$ cat config.mk
export PLATFORM = asap7
export DESIGN_NAME = branch_resolve_unit
export DESIGN_NICKNAME = d
export VERILOG_FILES = /design/src/rtl/bru_pkg.sv /design/src/rtl/bru_pred_fifo.sv /design/src/rtl/branch_resolve_unit.sv
export SDC_FILE = /design/constraint.sdc
export NUM_CORES = 2
export LEC_CHECK = 0
export BUFFER_PORTS_ARGS = -buffer_cell BUFx2_ASAP7_75t_R
export CAP_MARGIN = 20
export CORE_ASPECT_RATIO = 1.75
export CORE_MARGIN = 2.5
export CORE_UTILIZATION = 30
export CORNER = BC
export CTS_CLUSTER_DIAMETER = 50
export DETAILED_ROUTE_END_ITERATION = 6
export MAX_ROUTING_LAYER = M5
export PLACE_DENSITY = 0.54
export SLEW_MARGIN = 40
export SYNTH_ARGS = -nofsm -noshare
export SYNTH_HDL_FRONTEND = slang
export SYNTH_SLANG_ARGS = --single-unit
$ cat constraint.sdc
# times in ps, capacitances in fF
create_clock -name bru_clk -period 410 [get_ports bru_clk]
set_input_delay 41 -clock bru_clk [delete_from_list [all_inputs] [get_ports bru_clk]]
set_output_delay 41 -clock bru_clk [all_outputs]
set_load 1 [all_outputs]
$ cat src/rtl/bru_pkg.sv
// Shared types for the branch resolve unit.
// Prediction record, FSM states and PC step.
package bru_pkg;

   typedef struct packed {
      logic [31:0] pc;
      logic [31:0] target;
   } bru_rec_t;

   typedef enum logic {
      BRU_RUN,
      BRU_RECOVER
   } bru_state_t;

   localparam logic [31:0] PC_STEP = 32'd4;

endpackage

$ cat src/rtl/bru_pred_fifo.sv
// In-flight prediction record FIFO.
// Flush has priority over push and pop.
module bru_pred_fifo
   import bru_pkg::*;
#(
   parameter int DEPTH = 8
) (
   input  logic     clk,
   input  logic     rst,
   input  logic     push,
   input  logic     pop,
   input  logic     flush,
   input  bru_rec_t wdata,
   output logic     full,
   output logic     empty,
   output bru_rec_t head
);

   localparam int AW = $clog2(DEPTH);

   logic [AW-1:0] wr_ptr_q, wr_ptr_d;
   logic [AW-1:0] rd_ptr_q, rd_ptr_d;
   logic [AW:0]   cnt_q, cnt_d;
   bru_rec_t      mem_q [DEPTH];
   bru_rec_t      mem_d [DEPTH];
   logic          do_push;
   logic          do_pop;

   assign full  = (cnt_q == (AW+1)'(DEPTH));
   assign empty = (cnt_q == '0);
   assign head  = mem_q[rd_ptr_q];

   // Next pointer/count/storage; a push into a full queue only lands
   // when a pop frees the head slot in the same cycle.
   always_comb begin
      wr_ptr_d = wr_ptr_q;
      rd_ptr_d = rd_ptr_q;
      cnt_d    = cnt_q;
      mem_d    = mem_q;
      do_push  = push && (!full || pop);
      do_pop   = pop && !empty;
      if (flush) begin
         wr_ptr_d = '0;
         rd_ptr_d = '0;
         cnt_d    = '0;
      end else begin
         if (do_push) begin
            mem_d[wr_ptr_q] = wdata;
            wr_ptr_d        = wr_ptr_q + 1'b1;
         end
         if (do_pop) begin
            rd_ptr_d = rd_ptr_q + 1'b1;
         end
         unique case ({do_push, do_pop})
            2'b10:   cnt_d = cnt_q + 1'b1;
            2'b01:   cnt_d = cnt_q - 1'b1;
            default: cnt_d = cnt_q;
         endcase
      end
   end

   // Queue state registers.
   always_ff @(posedge clk) begin
      if (rst) begin
         wr_ptr_q <= '0;
         rd_ptr_q <= '0;
         cnt_q    <= '0;
         for (int i = 0; i < DEPTH; i++) mem_q[i] <= '0;
      end else begin
         wr_ptr_q <= wr_ptr_d;
         rd_ptr_q <= rd_ptr_d;
         cnt_q    <= cnt_d;
         mem_q    <= mem_d;
      end
   end

endmodule

$ cat src/rtl/branch_resolve_unit.sv
// Execute-side branch resolution: match predictions,
// detect mispredicts, redirect fetch and update the BTB.
module branch_resolve_unit
   import bru_pkg::*;
#(
   parameter int DEPTH     = 8,
   parameter int CNT_WIDTH = 32
) (
   input  logic                 bru_clk,
   input  logic                 bru_reset,
   input  logic                 fe_push,
   input  logic [31:0]          fe_pc,
   input  logic [31:0]          fe_target,
   output logic                 fe_stall,
   input  logic                 ex_valid,
   input  logic [31:0]          ex_pc,
   input  logic                 ex_is_branch,
   input  logic                 ex_taken,
   input  logic [31:0]          ex_target,
   output logic                 redirect_valid,
   output logic [31:0]          redirect_pc,
   output logic                 btb_write,
   output logic [31:0]          btb_new_pc,
   output logic [31:0]          btb_data,
   output logic                 overflow,
   output logic [CNT_WIDTH-1:0] stat_branches,
   output logic [CNT_WIDTH-1:0] stat_mispredicts
);

   bru_state_t           state_q, state_d;
   logic                 redirect_valid_q, redirect_valid_d;
   logic [31:0]          redirect_pc_q, redirect_pc_d;
   logic                 btb_write_q, btb_write_d;
   logic [31:0]          btb_new_pc_q, btb_new_pc_d;
   logic [31:0]          btb_data_q, btb_data_d;
   logic                 overflow_q, overflow_d;
   logic [CNT_WIDTH-1:0] stat_branches_q, stat_branches_d;
   logic [CNT_WIDTH-1:0] stat_mispredicts_q, stat_mispredicts_d;

   logic     q_full, q_empty, q_push, q_pop, q_flush;
   bru_rec_t q_head, q_wdata;
   logic     run, hit, taken_br, miss_tgt, miss_dir, mispred;

   bru_pred_fifo #(.DEPTH(DEPTH)) u_fifo (
      .clk   (bru_clk),
      .rst   (bru_reset),
      .push  (q_push),
      .pop   (q_pop),
      .flush (q_flush),
      .wdata (q_wdata),
      .full  (q_full),
      .empty (q_empty),
      .head  (q_head)
   );

   // Match against the oldest record and classify the outcome.
   always_comb begin
      run      = (state_q == BRU_RUN);
      hit      = run && ex_valid && !q_empty && (q_head.pc == ex_pc);
      taken_br = ex_is_branch && ex_taken;
      miss_tgt = run && ex_valid && taken_br &&
                 (!hit || (q_head.target != ex_target));
      miss_dir = hit && !taken_br;
      mispred  = miss_tgt || miss_dir;
      q_pop    = hit;
      q_flush  = mispred;
      q_push   = run && fe_push && !mispred;
      q_wdata  = '{pc: fe_pc, target: fe_target};
      fe_stall = q_full && !q_pop;
   end

   // FSM next state and registered outputs.
   always_comb begin
      state_d            = BRU_RUN;
      redirect_valid_d   = 1'b0;
      redirect_pc_d      = redirect_pc_q;
      btb_write_d        = 1'b0;
      btb_new_pc_d       = btb_new_pc_q;
      btb_data_d         = btb_data_q;
      overflow_d         = overflow_q;
      stat_branches_d    = stat_branches_q;
      stat_mispredicts_d = stat_mispredicts_q;
      if (run) begin
         if (q_push && q_full && !q_pop) overflow_d = 1'b1;
         if (ex_valid && ex_is_branch && (stat_branches_q != '1))
            stat_branches_d = stat_branches_q + 1'b1;
         if (mispred) begin
            state_d          = BRU_RECOVER;
            redirect_valid_d = 1'b1;
            redirect_pc_d    = miss_tgt ? ex_target : ex_pc + PC_STEP;
            if (stat_mispredicts_q != '1)
               stat_mispredicts_d = stat_mispredicts_q + 1'b1;
         end
         if (miss_tgt) begin
            btb_write_d  = 1'b1;
            btb_new_pc_d = ex_pc;
            btb_data_d   = ex_target;
         end
      end
   end

   // State and output registers; reset overrides everything.
   always_ff @(posedge bru_clk) begin
      if (bru_reset) begin
         state_q            <= BRU_RUN;
         redirect_valid_q   <= 1'b0;
         redirect_pc_q      <= '0;
         btb_write_q        <= 1'b0;
         btb_new_pc_q       <= '0;
         btb_data_q         <= '0;
         overflow_q         <= 1'b0;
         stat_branches_q    <= '0;
         stat_mispredicts_q <= '0;
      end else begin
         state_q            <= state_d;
         redirect_valid_q   <= redirect_valid_d;
         redirect_pc_q      <= redirect_pc_d;
         btb_write_q        <= btb_write_d;
         btb_new_pc_q       <= btb_new_pc_d;
         btb_data_q         <= btb_data_d;
         overflow_q         <= overflow_d;
         stat_branches_q    <= stat_branches_d;
         stat_mispredicts_q <= stat_mispredicts_d;
      end
   end

   assign redirect_valid   = redirect_valid_q;
   assign redirect_pc      = redirect_pc_q;
   assign btb_write        = btb_write_q;
   assign btb_new_pc       = btb_new_pc_q;
   assign btb_data         = btb_data_q;
   assign overflow         = overflow_q;
   assign stat_branches    = stat_branches_q;
   assign stat_mispredicts = stat_mispredicts_q;

endmodule

==> impl_metrics.toml <==
[detailed_routing]
drt-initial-drc-count = 689
ant_nets = 0
via_per_inst = 8.13
drcViolationCount = 0
drt_wl_total_microns = 17400
post_drt_wl_per_cell_microns = 3.64
dr.pass1.iters = 5
via_count = 38900

[logic_synthesis]
yosysUniqueCellTypes = 43
synth_area_leaders = "DFFHQNx1 (41%), OA211x2 (13%), NAND2x1 (11%)"
synthesis.area_sq_um = 491
netlist_instances = 3615
yosysWarnings = 1
synth_nets = 3750
ys_seq_elements = 685
yosys.area.top_type_share = 0.407
async_flop_share = 0
yosysSeqAreaShare = 0.407
ys.flop_type = "DFFHQNx1"
avgSynthCellArea_sq_um = 0.136
yosys.area.top_type = "DFFHQNx1"

[critical_path]
rr_endpoint = "u_fifo.mem_q[336]$_SDFFE_PP0P_"
cp-endpoint = "u_fifo.mem_q[336]$_SDFFE_PP0P_"
ff2ff_path_depth = 17
reg2reg_from = "u_fifo.rd_ptr_q[0]$_SDFFE_PP0P_"
criticalPathCategory = "reg -> reg"
crit_start = "u_fifo.rd_ptr_q[0]$_SDFFE_PP0P_"
critPathSlowestCell = "DFFHQNx3"
cp_num_buf_inv = 6
reg2reg_slack_ps = -87
crit_arrival_ps = 555
path_depth = 17
worst_path_largest_cell_delay_ps = 62
critPathLaunchType = "register"
timing.critical_path.cells = "BUFx6f > BUFx12f > BUFx12f > OA21x2 > AO32x1 > AO221x1 > XOR2x2 > OR4x1 > OR4x1 > OR3x2 > AO21x2 > OR5x2 > BUFx6f > BUFx12f > BUFx12f > NAND2x2 > OA211x2"
critPathCaptureType = "register"
critical-path-top-delay-family = "simple AND/OR/NAND/NOR gates"
worstPathMaxFanout = 11
required_ps = 468
crit_top_cell = "BUFx12f"

[floorplan]
initial_core_util = 0.303
die_y_microns = 58.5
fp.dieW_microns = 35.6
coreArea_sq_um = 1620
die-area_sq_um = 2080
row_count = 197
ios = 298

[clock_network]
cts_sinks = 685
clockBufferDepth = 3
cts_tree = "built"
clockRootBuffer = "BUFx16f"
htree_levels = 2
insertion_delay_ps = 76
cts-buffers-inserted = 34
clk_pin_slew_ps = 15

[finish]
final_core_utilization = 0.383
fillCellCount = 7597
area_growth_pct = 26.4
multi_input_area_sq_um = 268
seqCellArea_sq_um = 200
drive_above_1_share = 0.498
diodes = 0
final_area_sq_um = 621
final_nets = 4405

[sta]
skew_ps = 13.7
hold_viol_final = 0
drv_slew = 0
period_minus_slack_ps = 497
setup_viol = 651
rsz0062_at_grt = "true"
relSlewSlack = 0.395
fmax_ghz = 2.01
finalCritPeriodShare = 1.21
tightestPinTransition_ps = 194
worst_slack_ps = -87.0

[outcome]
violations = "negative setup slack"
outcome = "complete, but fails checks"

[global_routing]
grt_first_pass_wirelength_microns = 23700
grtUsageTotal = 0.123
grt_pass1_vias = 33600
grt-ovfl-total = 0
grt_max_degree = 75

[run]
drv_cap = 0

[power]
cellLeakagePower_nw = 479
ir_worst_vdd_mv = 5.84
p_per_area_nw_per_um2 = 9180

[placement]
place_hpwl_microns = 12200
dpl_cell_area_sq_um = 554
portBuffers = 297
gp_congestion = 0.663

[worst_hold_path]
hold_path_class = "in -> reg"
[cell usage after synthesis, drive strengths merged (19+ instances only)]
cell type	n
DFFHQN	685
NAND2	645
OA211	554
BUF	323
INV	302
AOI221	129
OR3	128
AND2	99
NOR2	97
AO21	90
AOI21	77
OAI21	75
AND3	57
XNOR2	57
OR2	52
AO33	35
OA21	35
OR4	31
AO32	23
AO22	22
XOR2	19
[cell usage in the layout, fill, tap and decap left out, drive strengths merged, types with 12 or more instances in the layout]
master	synthesis	routed
DFFHQN	685	685
AOI21	77	77
INV	302	312
OA211	554	554
AO22	22	22
AO32	23	23
XOR2	19	19
OAI21	75	75
BUF	323	993
OR3	128	128
AOI221	129	129
XNOR2	57	57
AND3	57	57
AND2	99	99
AO21	90	90
OA21	35	35
OR4	31	31
OR2	52	52
NOR2	97	97
AO33	35	35
OR5	12	12
NAND2	645	645
[worst min path at each step]
stage	startpoint	endpoint	slack [ps]	depth (start not counted)
final	fe_target[5]	u_fifo.mem_q[389]$_SDFFE_PP0P_	10	4
after global routing	fe_target[6]	u_fifo.mem_q[70]$_SDFFE_PP0P_	5	3
after CTS	fe_pc[1]	u_fifo.mem_q[481]$_SDFFE_PP0P_	0.2	3
after detailed placement	u_fifo.mem_q[414]$_SDFFE_PP0P_	u_fifo.mem_q[414]$_SDFFE_PP0P_	37	1
after global placement	u_fifo.mem_q[414]$_SDFFE_PP0P_	u_fifo.mem_q[414]$_SDFFE_PP0P_	36	1
after floorplan	u_fifo.mem_q[414]$_SDFFE_PP0P_	u_fifo.mem_q[414]$_SDFFE_PP0P_	35	1
[layer usage]
layer,wire length [microns],share of wire,GRT usage
M7,0,0,-
M3,9370,0.54,0.217
M5,699,0.040,0.0247
M6,0,0,-
M2,6090,0.35,0.193
M4,1290,0.074,0.0190
[metrics by stage]
step | total power [W] | setup TNS, ps | worst slack, ps | hold WS, ps | std cells
after floorplan | 0.00319 | -3403 | -14.5 | 35.5 | 3615
after global placement | 0.00340 | -36558 | -72.5 | 36.5 | 4451
after detailed placement | 0.00340 | -34866 | -69.3 | 37.0 | 4451
after CTS | 0.00567 | -34614 | -70.9 | 0.154 | 4747
after global routing | 0.00579 | -44525 | -88.5 | 4.83 | 4788
final | 0.00570 | -40558 | -87.0 | 9.85 | 4788
[report_power, final]
| group | switching, W | internal (W) |
|---|---|---|
| Clock | 0.000950 | 0.00129 |
| Combinational | 0.000392 | 0.000399 |
| Sequential | 0.0000477 | 0.00261 |
| Total | 0.00139 | 0.00431 |
[state kept, by name (all words and copies together), names as in the netlist]
| signal | flops |
|---|---|
| btb_data | 32 |
| btb_new_pc | 32 |
| btb_write | 1 |
| overflow | 1 |
| redirect_pc | 32 |
| redirect_valid | 1 |
| stat_branches | 32 |
| stat_mispredicts | 32 |
| u_fifo.cnt_q | 4 |
| u_fifo.mem_q | 512 |
| u_fifo.rd_ptr_q | 3 |
| u_fifo.wr_ptr_q | 3 |
[logic make-up after synthesis]
logic type | count (synthesis) | synth area share
buffers and inverters | 625 | 0.0805
flip-flops | 685 | 0.407
AND/OR/NAND/NOR | 1151 | 0.210
AO/OA/AOI/OAI | 1077 | 0.278
adder cells (fa/ha/maj) | 1 | 0.000415
XOR/XNOR | 76 | 0.0248
[worst register-to-register path, stage delays in order (launching register included)]
cell      delay, ps
DFFHQNx3         62
BUFx6f           24
BUFx12f          16
BUFx12f          32
OA21x2           19
AO32x1           22
AO221x1          24
XOR2x2           21
OR4x1            30
OR4x1            33
OR3x2            29
AO21x2           24
OR5x2            44
BUFx6f           18
BUFx12f          14
BUFx12f          43
NAND2x2          11
OA211x2          19
[layout make-up]
cell class / count / area share
Tap cell: 493 / 0.0232
Clock inverter: 10 / 0.00148
Sequential cell: 685 / 0.322
Multi-Input combinational cell: 2305 / 0.431
Clock buffer: 51 / 0.0285
Inverter: 302 / 0.0216
Timing Repair Buffer: 942 / 0.172
[timing repair]
item	in CTS	in global routing
endpoints found under the hold margin	530	0
pin swaps	68	66
cloned	59	21
endpoints found under the setup margin	652	651
setup buffers	58	40
gates resized for setup	291	155
hold buffers	120	0
(Power assumes the default switching activity.)
